--- src/rtl/cpu_pkg.sv ---
// Shared types for the CPU memory path: access FSM states,
// operation encoding and default bus widths.
package cpu_pkg;

    localparam int ADDR_W_DFLT = 9;
    localparam int DATA_W_DFLT = 32;

    typedef enum logic [1:0] {
        IDLE,
        WAIT,
        ACCESS,
        DONE
    } mem_state_t;

    typedef enum logic {
        OP_RD,
        OP_WR
    } mem_op_t;

endpackage

--- src/rtl/mem_access_ctrl_if.sv ---
// Memory-side bus between the access controller and the
// 512x32 memory subsystem.
interface mem_access_ctrl_if
    import cpu_pkg::*;
#(
    parameter int ADDR_W = ADDR_W_DFLT,
    parameter int DATA_W = DATA_W_DFLT
);

    logic [ADDR_W-1:0] mem_addr;
    logic [DATA_W-1:0] mem_datain;
    logic              mem_write;
    logic [DATA_W-1:0] mem_dataout;

    modport master (
        output mem_addr,
        output mem_datain,
        output mem_write,
        input  mem_dataout
    );

    modport slave (
        input  mem_addr,
        input  mem_datain,
        input  mem_write,
        output mem_dataout
    );

endinterface

--- src/rtl/mar_mdr_regs.sv ---
// MAR and MDR holding registers; the MDR takes either the
// datapath bus or captured memory read data.
module mar_mdr_regs
    import cpu_pkg::*;
#(
    parameter int ADDR_W = ADDR_W_DFLT,
    parameter int DATA_W = DATA_W_DFLT
) (
    input  logic              clk,
    input  logic              clr_n,
    input  logic [DATA_W-1:0] bus_in,
    input  logic              mar_ld,
    input  logic              mdr_ld,
    input  logic              mdr_cap,
    input  logic [DATA_W-1:0] mem_dataout,
    output logic [ADDR_W-1:0] mar,
    output logic [DATA_W-1:0] mdr
);

    always_ff @(posedge clk or negedge clr_n) begin
        if (!clr_n) begin
            mar <= '0;
            mdr <= '0;
        end else begin
            if (mar_ld)
                mar <= bus_in[ADDR_W-1:0];
            if (mdr_cap)
                mdr <= mem_dataout;
            else if (mdr_ld)
                mdr <= bus_in;
        end
    end

endmodule

--- src/rtl/mem_access_ctrl.sv ---
// Single-word memory access sequencer: fixed wait states, one
// access cycle, one done cycle; requests while busy are dropped.
module mem_access_ctrl
    import cpu_pkg::*;
#(
    parameter int          ADDR_W      = ADDR_W_DFLT,
    parameter int          DATA_W      = DATA_W_DFLT,
    parameter int unsigned WAIT_CYCLES = 2
) (
    input  logic              clk,
    input  logic              clr_n,
    input  logic [DATA_W-1:0] bus_in,
    input  logic              mar_in,
    input  logic              mdr_in,
    input  logic              rd_req,
    input  logic              wr_req,
    output logic              busy,
    output logic              done,
    output logic              req_err,
    output logic [DATA_W-1:0] mdr_out,
    mem_access_ctrl_if.master mem
);

    localparam logic [3:0] CNT_INIT =
        (WAIT_CYCLES == 0) ? 4'd0 : 4'(WAIT_CYCLES - 1);

    mem_state_t        state, state_nx;
    mem_op_t           op, op_nx;
    logic [3:0]        cnt, cnt_nx;
    logic              err_q, err_nx;
    logic [ADDR_W-1:0] mar;
    logic [DATA_W-1:0] mdr;
    logic              idle;
    logic              in_access;

    assign idle      = (state == IDLE);
    assign in_access = (state == ACCESS);

    always_ff @(posedge clk or negedge clr_n) begin
        if (!clr_n) begin
            state <= IDLE;
            op    <= OP_RD;
            cnt   <= '0;
            err_q <= 1'b0;
        end else begin
            state <= state_nx;
            op    <= op_nx;
            cnt   <= cnt_nx;
            err_q <= err_nx;
        end
    end

    always_comb begin
        state_nx = state;
        op_nx    = op;
        cnt_nx   = cnt;
        err_nx   = 1'b0;
        unique case (state)
            IDLE: begin
                if (rd_req && wr_req) begin
                    err_nx = 1'b1;
                end else if (rd_req || wr_req) begin
                    op_nx    = wr_req ? OP_WR : OP_RD;
                    cnt_nx   = CNT_INIT;
                    state_nx = (WAIT_CYCLES == 0) ? ACCESS : WAIT;
                end
            end
            WAIT: begin
                if (cnt == 4'd0)
                    state_nx = ACCESS;
                else
                    cnt_nx = cnt - 4'd1;
            end
            ACCESS: state_nx = DONE;
            DONE:   state_nx = IDLE;
            default: state_nx = IDLE;
        endcase
        // Requests arriving mid-transaction are never queued
        if (!idle && (rd_req || wr_req))
            err_nx = 1'b1;
    end

    mar_mdr_regs #(
        .ADDR_W (ADDR_W),
        .DATA_W (DATA_W)
    ) u_regs (
        .clk         (clk),
        .clr_n       (clr_n),
        .bus_in      (bus_in),
        .mar_ld      (idle && mar_in),
        .mdr_ld      (idle && mdr_in),
        .mdr_cap     (in_access && (op == OP_RD)),
        .mem_dataout (mem.mem_dataout),
        .mar         (mar),
        .mdr         (mdr)
    );

    assign busy           = !idle;
    assign done           = (state == DONE);
    assign req_err        = err_q;
    assign mdr_out        = mdr;
    assign mem.mem_addr   = mar;
    assign mem.mem_datain = mdr;
    assign mem.mem_write  = in_access && (op == OP_WR);

endmodule
--- src/flat_wrapper.sv ---
// flat-port wrapper written by rule: the top's interface ports become plain ports
module mem_access_ctrl_flat import cpu_pkg::*;
#(
    parameter int          ADDR_W      = ADDR_W_DFLT,
    parameter int          DATA_W      = DATA_W_DFLT,
    parameter int unsigned WAIT_CYCLES = 2
)
  (clk, clr_n, bus_in, mar_in, mdr_in, rd_req, wr_req, busy, done, req_err, mdr_out, mem_mem_addr, mem_mem_datain, mem_mem_write, mem_mem_dataout);
  mem_access_ctrl_if #(.ADDR_W(ADDR_W), .DATA_W(DATA_W)) mem_i ();
  input  logic clk;
  input  logic clr_n;
  input  logic [DATA_W-1:0] bus_in;
  input  logic mar_in;
  input  logic mdr_in;
  input  logic rd_req;
  input  logic wr_req;
  output logic busy;
  output logic done;
  output logic req_err;
  output logic [DATA_W-1:0] mdr_out;
  output wire logic [$bits(mem_i.mem_addr)-1:0] mem_mem_addr;
  output wire logic [$bits(mem_i.mem_datain)-1:0] mem_mem_datain;
  output wire logic [$bits(mem_i.mem_write)-1:0] mem_mem_write;
  input wire logic [$bits(mem_i.mem_dataout)-1:0] mem_mem_dataout;
  assign mem_mem_addr = mem_i.mem_addr;
  assign mem_mem_datain = mem_i.mem_datain;
  assign mem_mem_write = mem_i.mem_write;
  assign mem_i.mem_dataout = mem_mem_dataout;
  mem_access_ctrl #(.ADDR_W(ADDR_W), .DATA_W(DATA_W), .WAIT_CYCLES(WAIT_CYCLES)) u_core (.clk(clk), .clr_n(clr_n), .bus_in(bus_in), .mar_in(mar_in), .mdr_in(mdr_in), .rd_req(rd_req), .wr_req(wr_req), .busy(busy), .done(done), .req_err(req_err), .mdr_out(mdr_out), .mem(mem_i));
endmodule
--- config.mk ---
export PLATFORM = asap7
export DESIGN_NAME = mem_access_ctrl_flat
export DESIGN_NICKNAME = d
export VERILOG_FILES = /design/src/rtl/cpu_pkg.sv /design/src/rtl/mem_access_ctrl_if.sv /design/src/rtl/mar_mdr_regs.sv /design/src/rtl/mem_access_ctrl.sv /design/src/flat_wrapper.sv
export SDC_FILE = /design/constraint.sdc
export NUM_CORES = 1
export LEC_CHECK = 0
export CAP_MARGIN = 0
export CORE_MARGIN = 1.2
export CORE_UTILIZATION = 62
export CORNER = BC
export DETAILED_ROUTE_END_ITERATION = 10
export DONT_BUFFER_PORTS = 1
export PLACE_DENSITY = 0.84
export SLEW_MARGIN = 40
export SYNTH_ARGS = -nofsm -noshare
export SYNTH_HDL_FRONTEND = slang
export SYNTH_SLANG_ARGS = --single-unit
export TNS_END_PERCENT = 10
--- constraint.sdc ---
# times in ps, capacitances in fF
create_clock -name clk -period 240 [get_ports clk]
set_input_delay 36 -clock clk [delete_from_list [all_inputs] [get_ports clk]]
set_output_delay 36 -clock clk [all_outputs]
set_load 3 [all_outputs]
--- asap7_excerpts/config.mk ---
# Excerpt of asap7/config.mk
# A value set with ?= is a default, which the design's own settings replace.
export DONT_USE_CELLS          = *x1p*_ASAP7* *xp*_ASAP7*
export DONT_USE_CELLS          += SDF* ICG*
export PLACE_DENSITY ?= 0.60
export MIN_ROUTING_LAYER       ?= M2
export MIN_CLK_ROUTING_LAYER   ?= M4
export MAX_ROUTING_LAYER       ?= M7
--- asap7_excerpts/tech.lef ---
# Excerpt of asap7/lef/asap7_tech_1x_201209.lef
LAYER M1
  TYPE ROUTING ;
  DIRECTION VERTICAL ;
  PITCH 0.036 ;
  WIDTH 0.018 ;
END M1
LAYER M2
  TYPE ROUTING ;
  DIRECTION HORIZONTAL ;
  WIDTH 0.018 ;
  PITCH 0.045 0.036 ;
END M2
LAYER M3
  TYPE ROUTING ;
  DIRECTION VERTICAL ;
  PITCH 0.036 ;
  WIDTH 0.018 ;
END M3
LAYER M4
  TYPE ROUTING ;
  DIRECTION HORIZONTAL ;
  PITCH 0.048 ;
  WIDTH 0.024 ;
END M4
LAYER M5
  TYPE ROUTING ;
  DIRECTION VERTICAL ;
  PITCH 0.048 ;
  WIDTH 0.024 ;
END M5
LAYER M6
  TYPE ROUTING ;
  DIRECTION HORIZONTAL ;
  PITCH 0.064 ;
  WIDTH 0.032 ;
END M6
LAYER M7
  TYPE ROUTING ;
  DIRECTION VERTICAL ;
  PITCH 0.064 ;
  WIDTH 0.032 ;
  TYPE ROUTING ;
  DIRECTION VERTICAL ;
END M7
# Excerpt of asap7/lef/asap7sc7p5t_28_R_1x_220121a.lef
SITE asap7sc7p5t
  CLASS CORE ;
  SIZE 0.054 BY 0.270 ;
END asap7sc7p5t
--- asap7_excerpts/setRC.tcl ---
# Excerpt of asap7/setRC.tcl
# kohm/um and fF/um, for estimates until the routed wires are extracted.
set_layer_rc -layer M2 -resistance 4.62311E-02 -capacitance 1.84542E-01
set_layer_rc -layer M3 -resistance 3.63251E-02 -capacitance 1.53955E-01
set_layer_rc -layer M4 -resistance 2.03083E-02 -capacitance 1.89434E-01
set_layer_rc -layer M5 -resistance 1.93005E-02 -capacitance 1.71593E-01
set_layer_rc -layer M6 -resistance 1.18619E-02 -capacitance 1.76146E-01
set_layer_rc -layer M7 -resistance 1.25311E-02 -capacitance 1.47030E-01
set_wire_rc -signal -resistance 3.23151E-02 -capacitance 1.73323E-01
set_wire_rc -clock -resistance 5.13971E-02 -capacitance 1.44549E-01
--- asap7_excerpts/cells.lib ---
/* Excerpt of the cell library that the flow read, with its values unchanged. It holds, for a
   selection of cell families, the type with the most instances after synthesis of the first run.
   Some cells of the worst setup path after synthesis of the first run are included. Delay tables
   are given for some arcs of that path, cut to the rows and columns near its slews and loads. Units
   and nominal conditions, the same in each file, are given once. Everything else is left out. */
/* asap7/lib/NLDM/asap7sc7p5t_INVBUF_RVT_FF_nldm_220122.lib.gz */
library (asap7sc7p5t_INVBUF_RVT_FF_nldm_211120) {
  delay_model : table_lookup;
  capacitive_load_unit (1,ff);
  leakage_power_unit : "1pW";
  time_unit : "1ps";
  voltage_unit : "1V";
  input_threshold_pct_fall : 50;
  input_threshold_pct_rise : 50;
  nom_temperature : 0;
  nom_voltage : 0.77;
  output_threshold_pct_fall : 50;
  output_threshold_pct_rise : 50;
  slew_lower_threshold_pct_fall : 10;
  slew_lower_threshold_pct_rise : 10;
  slew_upper_threshold_pct_fall : 90;
  slew_upper_threshold_pct_rise : 90;
  operating_conditions (PVT_0P77V_0C) {
    process : 1;
    temperature : 0;
    voltage : 0.77;
  }
  lu_table_template (delay_template_7x7_x1) {
    variable_1 : input_net_transition;
    variable_2 : total_output_net_capacitance;
  }
  cell (BUFx3_ASAP7_75t_R) {
    area : 0.08748;
    pin (Y) {
      direction : output;
      function : "A";
      timing () {
        related_pin : "A";
        timing_sense : positive_unate;
        timing_type : combinational;
        cell_rise (delay_template_7x7_x1) {
          index_1 ("5, 10, 20, 40");
          index_2 ("5.76, 11.52");
          values ( \
            "16.1685, 21.4832", \
            "17.6644, 22.9715", \
            "20.3944, 25.6585", \
            "24.0605, 29.4169" \
          );
        }
      }
    }
    pin (A) {
      direction : input;
      capacitance : 0.693513;
      rise_capacitance : 0.693366;
      fall_capacitance : 0.693513;
    }
  }
  cell (INVx1_ASAP7_75t_R) {
    area : 0.04374;
    leakage_power () {
      value : 32.6162;
    }
    pin (Y) {
      direction : output;
      function : "!A";
    }
    pin (A) {
      direction : input;
      capacitance : 0.683716;
      rise_capacitance : 0.683678;
      fall_capacitance : 0.683716;
    }
  }
  cell (INVx2_ASAP7_75t_R) {
    area : 0.05832;
    pin (Y) {
      direction : output;
      function : "!A";
      timing () {
        related_pin : "A";
        timing_sense : negative_unate;
        timing_type : combinational;
        cell_rise (delay_template_7x7_x1) {
          index_1 ("20, 40, 80");
          index_2 ("1.44, 2.88");
          values ( \
            "8.25895, 11.2629", \
            "10.978, 14.9511", \
            "14.7425, 20.1642" \
          );
        }
      }
    }
    pin (A) {
      direction : input;
      capacitance : 1.32045;
      rise_capacitance : 1.31949;
      fall_capacitance : 1.32045;
    }
  }
}
/* asap7/lib/NLDM/asap7sc7p5t_SIMPLE_RVT_FF_nldm_211120.lib.gz */
library (asap7sc7p5t_SIMPLE_RVT_FF_nldm_250407) {
  lu_table_template (delay_template_7x7) {
    variable_1 : input_net_transition;
    variable_2 : total_output_net_capacitance;
  }
  cell (AND3x1_ASAP7_75t_R) {
    area : 0.08748;
    pin (Y) {
      direction : output;
      function : "(A * B * C)";
      timing () {
        related_pin : "B";
        timing_sense : positive_unate;
        timing_type : combinational;
        cell_rise (delay_template_7x7) {
          index_1 ("10, 20, 40");
          index_2 ("2.88, 5.76");
          values ( \
            "24.7689, 32.771", \
            "26.653, 34.652", \
            "29.5257, 37.6974" \
          );
        }
      }
    }
    pin (A) {
      direction : input;
      capacitance : 0.653322;
      rise_capacitance : 0.652422;
      fall_capacitance : 0.653322;
    }
    pin (B) {
      direction : input;
      capacitance : 0.612447;
      rise_capacitance : 0.612447;
      fall_capacitance : 0.601276;
    }
    pin (C) {
      direction : input;
      capacitance : 0.645417;
      rise_capacitance : 0.645417;
      fall_capacitance : 0.633478;
    }
  }
  cell (OR3x1_ASAP7_75t_R) {
    area : 0.08748;
    cell_leakage_power : 72.8067;
    leakage_power () {
      value : 72.8067;
    }
    pin (Y) {
      direction : output;
      function : "(A) + (B) + (C)";
    }
    pin (A) {
      direction : input;
      capacitance : 0.653695;
      rise_capacitance : 0.653695;
      fall_capacitance : 0.652467;
    }
    pin (B) {
      direction : input;
      capacitance : 0.613187;
      rise_capacitance : 0.60146;
      fall_capacitance : 0.613187;
    }
    pin (C) {
      direction : input;
      capacitance : 0.646268;
      rise_capacitance : 0.633163;
      fall_capacitance : 0.646268;
    }
  }
}
/* asap7/lib/NLDM/asap7sc7p5t_SEQ_RVT_FF_nldm_220123.lib */
library (asap7sc7p5t_SEQ_RVT_FF_nldm_220123) {
  lu_table_template (delay_template_7x7) {
    variable_1 : input_net_transition;
    variable_2 : total_output_net_capacitance;
  }
  cell (DFFASRHQNx1_ASAP7_75t_R) {
    area : 0.37908;
    leakage_power () {
      value : 190.671;
    }
    pin (QN) {
      direction : output;
      function : "IQN";
      timing () {
        related_pin : "CLK";
        timing_sense : non_unate;
        timing_type : rising_edge;
        cell_fall (delay_template_7x7) {
          index_1 ("5, 10");
          index_2 ("2.88, 5.76");
          values ( \
            "46.7566, 56.3899", \
            "48.2945, 57.9249" \
          );
        }
      }
    }
    pin (CLK) {
      direction : input;
      capacitance : 0.503152;
      rise_capacitance : 0.503152;
      fall_capacitance : 0.502958;
    }
    pin (D) {
      direction : input;
      capacitance : 0.623429;
      rise_capacitance : 0.623429;
      fall_capacitance : 0.620511;
    }
    pin (RESETN) {
      direction : input;
      capacitance : 0.802909;
      rise_capacitance : 0.802909;
      fall_capacitance : 0.800303;
    }
    pin (SETN) {
      direction : input;
      capacitance : 1.16446;
      rise_capacitance : 1.16211;
      fall_capacitance : 1.16446;
    }
    ff (IQN,IQNN) {
      clear : "!SETN";
      clocked_on : "CLK";
      next_state : "!D";
      preset : "!RESETN";
    }
  }
}
---- Word-level counts from Yosys, hierarchy flattened ----
Cells that the tools add are included.
Widths: inputs -> output; s select.
word-level totals
  output and inout bits ................... 77
  bits in latches ......................... 0
  memory bits (read-only) ................. 0
  memories ................................ 0
  register bits after elaboration ......... 49
  memory bits (writable) .................. 0
  logic and storage cells ................. 45
operators by class
  reductions and logical operators ........ 15
  eq/ne operators ......................... 7
  $lt $le $gt $ge ......................... 0
  mux-type cells .......................... 14
  multiply operators ...................... 0
  bitwise operators ....................... 2
  shift-type cells ........................ 0
  div/mod/pow operators ................... 0
  add/subtract/negate cells ............... 1
operators with widths
  cell                 number
  $mux 32              2
  $mux 4               3
  $pmux 2 s4           1
  $pmux 4 s2           1
  $logic_and 1x1->1    6
  $mux 2               3
  $ne 2x2->1 const B   3
  $reduce_and 3->1     2
  $eq 2x2->1 const B   2
  $logic_not 4->1      1
  $mux 1               4
  $reduce_and 4->1     1
  $reduce_bool 2->1    2
  $sub 4x1->4 const B  1
  $eq 2x1->1 const B   1
  $logic_not 2->1      1
  $ne 2x1->1 const B   1
  $not 1->1            2
  $logic_not 1->1      1
  $logic_or 1x1->1     1

---- Longest topological paths before layout ----
Gate-level depths: netlist of the first run.
  depth after elaboration ................. 4
  depth in mapped cells ................... 6
  gate-level depth less buffers ........... 4

---- Hierarchy ----
Synthesis of the first run repeated with hierarchy kept, for this count alone.
unflattened totals
  cell total of the unflattened synthesis .. 331
  area total of the unflattened synthesis .. 42.501 µm²
by module, submodules not included
  module           area an instance (µm²)  instances  cells each
  mar_mdr_regs     32.368                  1          245
  mem_access_ctrl  10.133                  1          86

---- Worst setup path after synthesis of the first run ----
No wires, ideal clock.
  path type ............................... reg2out
  start point ............................. register u_core.state[1]
  end point ............................... output port mem_mem_write
  data arrival time ....................... 119.8 ps
  path slack .............................. 84.2 ps
  cell stages (with the launch flop) ...... 5
  required time ........................... 204.0 ps
  buffers on the path ..................... 2
  path through ............................ DFFASRHQNx1 INVx2 BUFx4f BUFx3 AND3x1
on the way
  longest elaborated chain between the ends .. 2
ends and longest elaborated chain
  what                    line                    source
  from (decl)             mem_access_ctrl.sv:27   mem_state_t state, state_nx;
  from (signal assigned)  mem_access_ctrl.sv:46   state <= state_nx;
  $eq 2x2->1              mem_access_ctrl.sv:37   assign in_access = (state == ACCESS);
  $logic_and 1x1->1       mem_access_ctrl.sv:104  assign mem.mem_write = in_access && (op == OP_WR);
  to (decl)               flat_wrapper.sv:23      output wire logic [$bits(mem_i.mem_write)-1:0] mem_mem_write;
No other way between the ends.

---- Worst setup path after layout of the first run ----
Same ends and word-level chain as after synthesis.

---- The excerpt's cells in the synthesized netlist of the first run ----
instances and area
  cell type                      number  area (µm²)
  OR3x1                          63      5.511
  DFFASRHQNx1                    49      18.575
  INVx1                          49      2.143
  AND3x1                         6       0.525
  BUFx3                          6       0.525
  INVx2                          2       0.117
  types not in the excerpt (19)  160     16.111
  total                          335     43.507

---- Worst setup path after synthesis of the first run, arc by arc ----
No wires, ideal clock.
start of the path
  path type ............................... reg2out
  launch clock arrival .................... 0.0 ps
arcs
  cell type    pins       transitions   input slew (ps)  fanout  load (fF)  arc delay (ps)  output arrival (ps)
  DFFASRHQNx1  CLK to QN  rise to fall  0.0              3       3.20       46.3            46.3
  INVx2        A to Y     fall to rise  28.4             2       1.72       10.1            56.4
  BUFx4f       A to Y     rise to rise  12.0             10      6.57       17.3            73.6
  BUFx3        A to Y     rise to rise  13.0             10      7.05       19.7            93.3
  AND3x1       B to Y     rise to rise  17.2             1       3.00       26.5            119.8
at the end point
  data arrival time ....................... 119.8 ps
  required time ........................... 204.0 ps
  path slack .............................. 84.2 ps

==> metrics.txt, run 1 <==
# rows 30; RePlAce Congestion 0.573; detailed-route via count 2942; asr flop ratio synth 100%; TritonCTS clock tree done; area leader, netlist DFFASRHQNx1; DIE WIDTH 10.8 um; measured slew at the worst slew-check pin 157 ps; layout cell share with drive strength beyond 1 15.5%; later-pin clock latency in the skew report 41 ps; outcome finished clean; Synth Area per Inst 0.130 um2; CTS resizes 0; crit path launch type flop; TritonRoute pass-1 iters 4; final slew viol count 0; Seq cells post-synth 49; register area share after synthesis 42.7%; WL M2 266 um; dpl hpwl 666 um; Num CTS Buffers 5; critical path cell sequence INVx2 > BUFx6f > AND3x1; number of buffers and inverters on the critical path 2; clock skew 4.29 ps; Top FF cell, synth DFFASRHQNx1; synth cell count leaders OR3x1 (63), DFFASRHQNx1 (49), INVx1 (49), BUFx2 (43), NAND2x1 (36); final hold violations 0; Period minus WS final 223 ps; Pleak 21.6 nW; slowest cell delay on critical path 56 ps; final setup fails 0; Max IR drop VDD 8.77 mV; largest net degree at the start of global routing 50; Congestion Overflow GR 0; period utilisation layout 92.7%; top cell type's share of synthesized area 42.7%; io pins 147; Die Footprint 116 um2; Clock transition at path regs 32 ps; initial core utilization 64.6%; all-layer global routing usage 8.78%; Final TNS setup 0 ps; critical path class flop to output port; M4 WL 122 um; Via-to-Cell Ratio 6.99; Top delay family on crit path flip-flops; Hold WC Path Type input port to flop; global-route wire length before repair 1290 um; Worst path slowest cell DFFASRHQNx1; Rel. slew slack 50.9%; clk buf depth 2; Root Buffer BUFx2; Final Power 1.79 mW; Die Ht 10.8 um; synth top area cells DFFASRHQNx1 (43%), OR3x1 (13%), AOI22x1 (10%); # DRC 0; initial drt markers 73; count of cell types in the netlist 25; Critical Path Fanout Max 24; Crit. End Element output port; Mapped Area 43.5 um2; area of the core 67.4 um2; Fmax 4490 MHz; Syn Inst Count 335; critical path data required time 204 ps; Layout area overhead 5.29%; vias in the first global route 2696; routed wl M3 388 um; PortBufs 0; nets 430; max-cap check violation count 0; Avg WL per Cell 2.04 um; H-tree depth 2; Arrival @ worst endpoint 187 ps; antenna cells 0; CTS sink cnt 49; fillers 398; Final ANT Viol Nets 0; most numerous cell in the Yosys netlist OR3x1; RSZ-0062 raised after global routing false; Detailed Route WL 860 um; YS warnings 1; power density over cell area 39000 mW/mm2
==> logic make-up (layout without fill, tap and decap cells) <==
family                   after synthesis  in the layout  share of synthesized area (%)
AO/OA/AOI/OAI                         55             55                           16.3
other                                  1             49                          0.101
buffers and inverters                107             85                           15.9
adder cells (fa/ha/maj)                1              1                          0.302
flip-flops                            49             49                           42.7
AND/OR/NAND/NOR                      121            121                           24.4
XOR/XNOR                               1              1                          0.369
==> cells in the final DEF (no fill, tap or decap), drive strengths merged <==
cell	synthesis	final
MAJ	1	1
NOR2	11	11
AOI21	1	1
OR3	63	63
AOI22	31	31
AND4	1	1
OA21	5	5
INV	51	52
TIEHI	1	49
BUF	56	33
XOR2	1	1
AND2	3	3
AO21	13	13
NAND2	36	36
OA22	2	2
OR4	1	1
DFFASRHQN	49	49
AND3	6	6
AO221	1	1
OAI21	2	2
==> cell type report <==
cell class	instances	area, um2	area share [%]
tie	49	2.14	4.68
sequential	49	18.6	40.5
inverter	51	2.26	4.93
multi-input combinational	178	18.0	39.2
clock inverter	1	0.0875	0.191
clock buffer	7	0.831	1.81
timing repair buffer	26	2.19	4.77
tap	60	1.75	3.82
==> where the power goes <==
group	switching, mW	internal (mW)
logic	0.627	0.300
registers	0.140	0.534
clock network	0.0985	0.0882
total	0.865	0.922
==> worst register-to-register path, stage by stage (launching register included) <==
cell         delay [ps]
DFFASRHQNx1          56
INVx2                28
AO21x1               21
NAND2x1              14
BUFx6f               31
AOI22x1              33
==> state kept, by name, indices dropped and copies added, names as in the netlist <==
name,cells
u_core.u_regs.mar,9
u_core.req_err,1
u_core.u_regs.mdr,32
u_core.cnt,4
u_core.state,2
u_core.op,1
==> what timing repair did <==
| action | 4_1_cts | 5_1_grt |
|---|---|---|
| setup endpoints to repair | 0 | 2 |
| setup buffers | 0 | 1 |
| hold buffers | 14 | 0 |
| hold endpoints to repair | 62 | 0 |
==> metal layers <==
layer / track usage [%] / vias up / part of all wire (%)
M7: 0 / - / 0
M6: 0 / 0 / 0
M5: 4.67 / 0 / 9.5
M4: 3.33 / 114 / 14
M3: 16.8 / 249 / 45
M2: 18.6 / 1518 / 31
M1: - / 1061 / -
==> final timing paths <==
kind	start	endpoint	slack (ps)	depth (start not counted)
max	u_core.state[1]	mem_mem_write	17	3
max reg2reg	u_core.state[1]	u_core.u_regs.mdr[1]	44	5
min in group asynchronous	clr_n	u_core.u_regs.mdr[3]	20	1
min reg2reg	u_core.u_regs.mdr[12]	u_core.u_regs.mdr[12]	38	1
max in group asynchronous	clr_n	u_core.state[1]	185	1
min	wr_req	u_core.op	3	2
==> through the flow <==
step	utilization, %	worst slack [ps]	std cells	hold slack, ps	instance area, um2
after CTS	67.9	0.452	420	2.60	45.7
after floorplan	-	84.2	383	19.1	45.6
final	68.0	17.5	421	3.25	45.8
after global placement	65.0	42.5	398	20.3	43.8
after global routing	68.0	9.95	421	1.21	45.8
after detailed placement	65.0	36.3	398	20.3	43.8
(Power assumes the default switching activity.)
==> run 2, diff against run 1 <==
--- a/config.mk
+++ b/config.mk
@@ -9,6 +9,7 @@
 export CORE_MARGIN = 1.2
 export CORE_UTILIZATION = 62
 export CORNER = BC
+export CTS_BUF_LIST = BUFx4_ASAP7_75t_R
 export DETAILED_ROUTE_END_ITERATION = 10
 export DONT_BUFFER_PORTS = 1
 export PLACE_DENSITY = 0.84
==> run 2 against run 1 <==
  * First-iteration DRC count is 30% lower
  * Clock power is 16% lower
  * Die area stayed put
  * Core utilization is 0.30 points lower
  * Clock skew is 1.4 ps lower
  * Critical path type unchanged
  * Routed wire length is 0.70% higher
  * Flip-flop and latch count stayed put
  * Via count is 0.34% higher
  * Count of clock-buffer cells in the layout is 2 lower
  * Highest routed layer unchanged
  * Final cell count stayed put
==> metrics.txt, run 2 (synthesis results as in run 1) <==
Avg WL per Cell 2.06 um (+0.70%); layout cell share with drive strength beyond 1 15.5% (unchanged); most flop-heavy register u_core.u_regs.mdr; antenna cells 0 (unchanged); Layout area overhead 4.82%; CTS sink cnt 49 (unchanged); PortBufs 0 (unchanged); Final TNS setup 0 ps (unchanged); Arrival @ worst endpoint 186 ps (about the same); Num CTS Buffers 5 (unchanged); Hold Path End u_core.op; all-layer global routing usage 8.82% (+0.044 points); DIE WIDTH 10.8 um (unchanged); critical path class flop to output port; reg2reg start u_core.state[1]; TritonRoute pass-1 iters 4 (unchanged); Crit. End Element output port; commonest cells after routing, fill and taps aside OR3x1 (63), INVx1 (49), DFFASRHQNx1 (49), TIEHIx1 (49), NAND2x1 (36); CTS resizes 0 (unchanged); Final ANT Viol Nets 0 (unchanged); Root Buffer BUFx4; crit path launch type flop; Via-to-Cell Ratio 7.01 (+0.34%); global-route wire length before repair 1300 um (+0.23%); max reg flops 32 (unchanged); power density over cell area 38500 mW/mm2 (-1.2%); measured slew at the worst slew-check pin 158 ps (+0.426 ps); Clock transition at path regs 21 ps (-11 ps); Die Ht 10.8 um (unchanged); # DRC 0 (unchanged); Fmax 4510 MHz (+0.30%); Rel. slew slack 50.7% (-0.13 points); Pleak 21.4 nW (-1.1%); RePlAce Congestion 0.573 (unchanged); area of the core 67.4 um2 (unchanged); later-pin clock latency in the skew report 43 ps (+2 ps); TritonCTS clock tree done; Detailed Route WL 866 um (+0.70%); Period minus WS final 222 ps (-0.664 ps); core occupancy in the finished layout 67.7% (-0.30 points); period utilisation layout 92.5% (-0.28 points); Die Footprint 116 um2 (unchanged); final slew viol count 0 (unchanged); initial core utilization 64.6% (unchanged); Max IR drop VDD 8.34 mV (-4.9%); Congestion Overflow GR 0 (unchanged); RSZ-0062 raised after global routing false; clk buf depth 2 (unchanged); outcome finished clean; max-cap check violation count 0 (unchanged); clock skew 2.92 ps (-1.37 ps); final setup fails 0 (unchanged); hold path depth 2 (unchanged); Critical Path Fanout Max 24 (unchanged); io pins 147 (unchanged); critical path data required time 204 ps (about the same); HP Start wr_req; Hold WC Path Type input port to flop; nets 430 (unchanged); largest net degree at the start of global routing 50 (unchanged); # rows 30 (unchanged); final hold violations 0 (unchanged); H-tree depth 2 (unchanged); initial drt markers 51 (-30%); dpl hpwl 666 um (unchanged); largest registers u_core.u_regs.mdr (32), u_core.u_regs.mar (9), u_core.cnt (4); commonest non-fill, non-tap cell in the layout OR3x1; detailed-route via count 2952 (+0.34%); flop2flop setup slack 48 ps (+4 ps); FF-to-FF path depth 5 (unchanged); vias in the first global route 2703 (+0.26%); reg2reg end u_core.u_regs.mdr[7]
[run 2: changes by cell type in the layout (fill, tap and decap cells not counted)]
cell	before	now
BUFx4	0	5
INVx2	2	4
BUFx12	2	0
BUFx2	19	14
[run 2: where the power goes]
| part | internal (mW) | switching (mW) |
|---|---|---|
| Combinational | 0.300 | 0.627 |
| Clock | 0.0558 | 0.101 |
| Sequential | 0.534 | 0.140 |
[run 2: worst max-delay path by stage]
stage	start	endpoint	slack [ps]	cells after the start
finish	u_core.state[1]	mem_mem_write	18	3
global route	u_core.state[1]	mem_mem_write	12	3
CTS	u_core.state[1]	mem_mem_write	1	3
detailed placement	u_core.state[1]	u_core.u_regs.mdr[8]	36	5
global placement	u_core.state[1]	u_core.u_regs.mdr[8]	43	5
floorplan	u_core.state[1]	mem_mem_write	84	4
[run 2: layer usage]
layer	track usage, %	wire length [um]	vias to the layer above	share of wire, %
M1	-	-	1061	-
M2	18.7	277	1523	32
M3	16.8	389	254	45
M4	3.37	116	114	13
M5	4.78	83	0	9.6
M6	0	0	0	0
M7	0	0	-	0
[run 2: worst max-delay path, cell delays in order (launching register included)]
cell         delay, ps
DFFASRHQNx1         53
INVx2               27
BUFx6f              24
AND3x1              30
[run 2: cell type report]
type | count | area (um2)
sequential | 49 | 18.6
inverter | 51 | 2.26
clock buffer | 5 | 0.510
timing repair buffer | 26 | 2.19
multi-input combinational | 178 | 18.0
tap | 60 | 1.75
tie | 49 | 2.14
fill | 400 | 21.8
clock inverter | 3 | 0.204
[run 2: what timing repair did]
action / in CTS / in global routing
endpoints found under the hold margin: 62 / 0
setup endpoints to repair: 0 / 2
setup buffers: 0 / 1
hold buffers: 14 / 0
[run 2: per-stage QoR]
step	setup slack (ps)	hold slack, ps	std cells	total power [mW]	cell area, um2
after global placement	42.5	20.3	398	1.58	43.8
final	18.1	2.28	421	1.76	45.6
after detailed placement	36.3	20.3	398	1.60	43.8
after floorplan	84.2	19.1	383	1.65	45.6
after CTS	1.13	2.09	420	1.76	45.5
after global routing	12.0	1.07	421	1.82	45.6
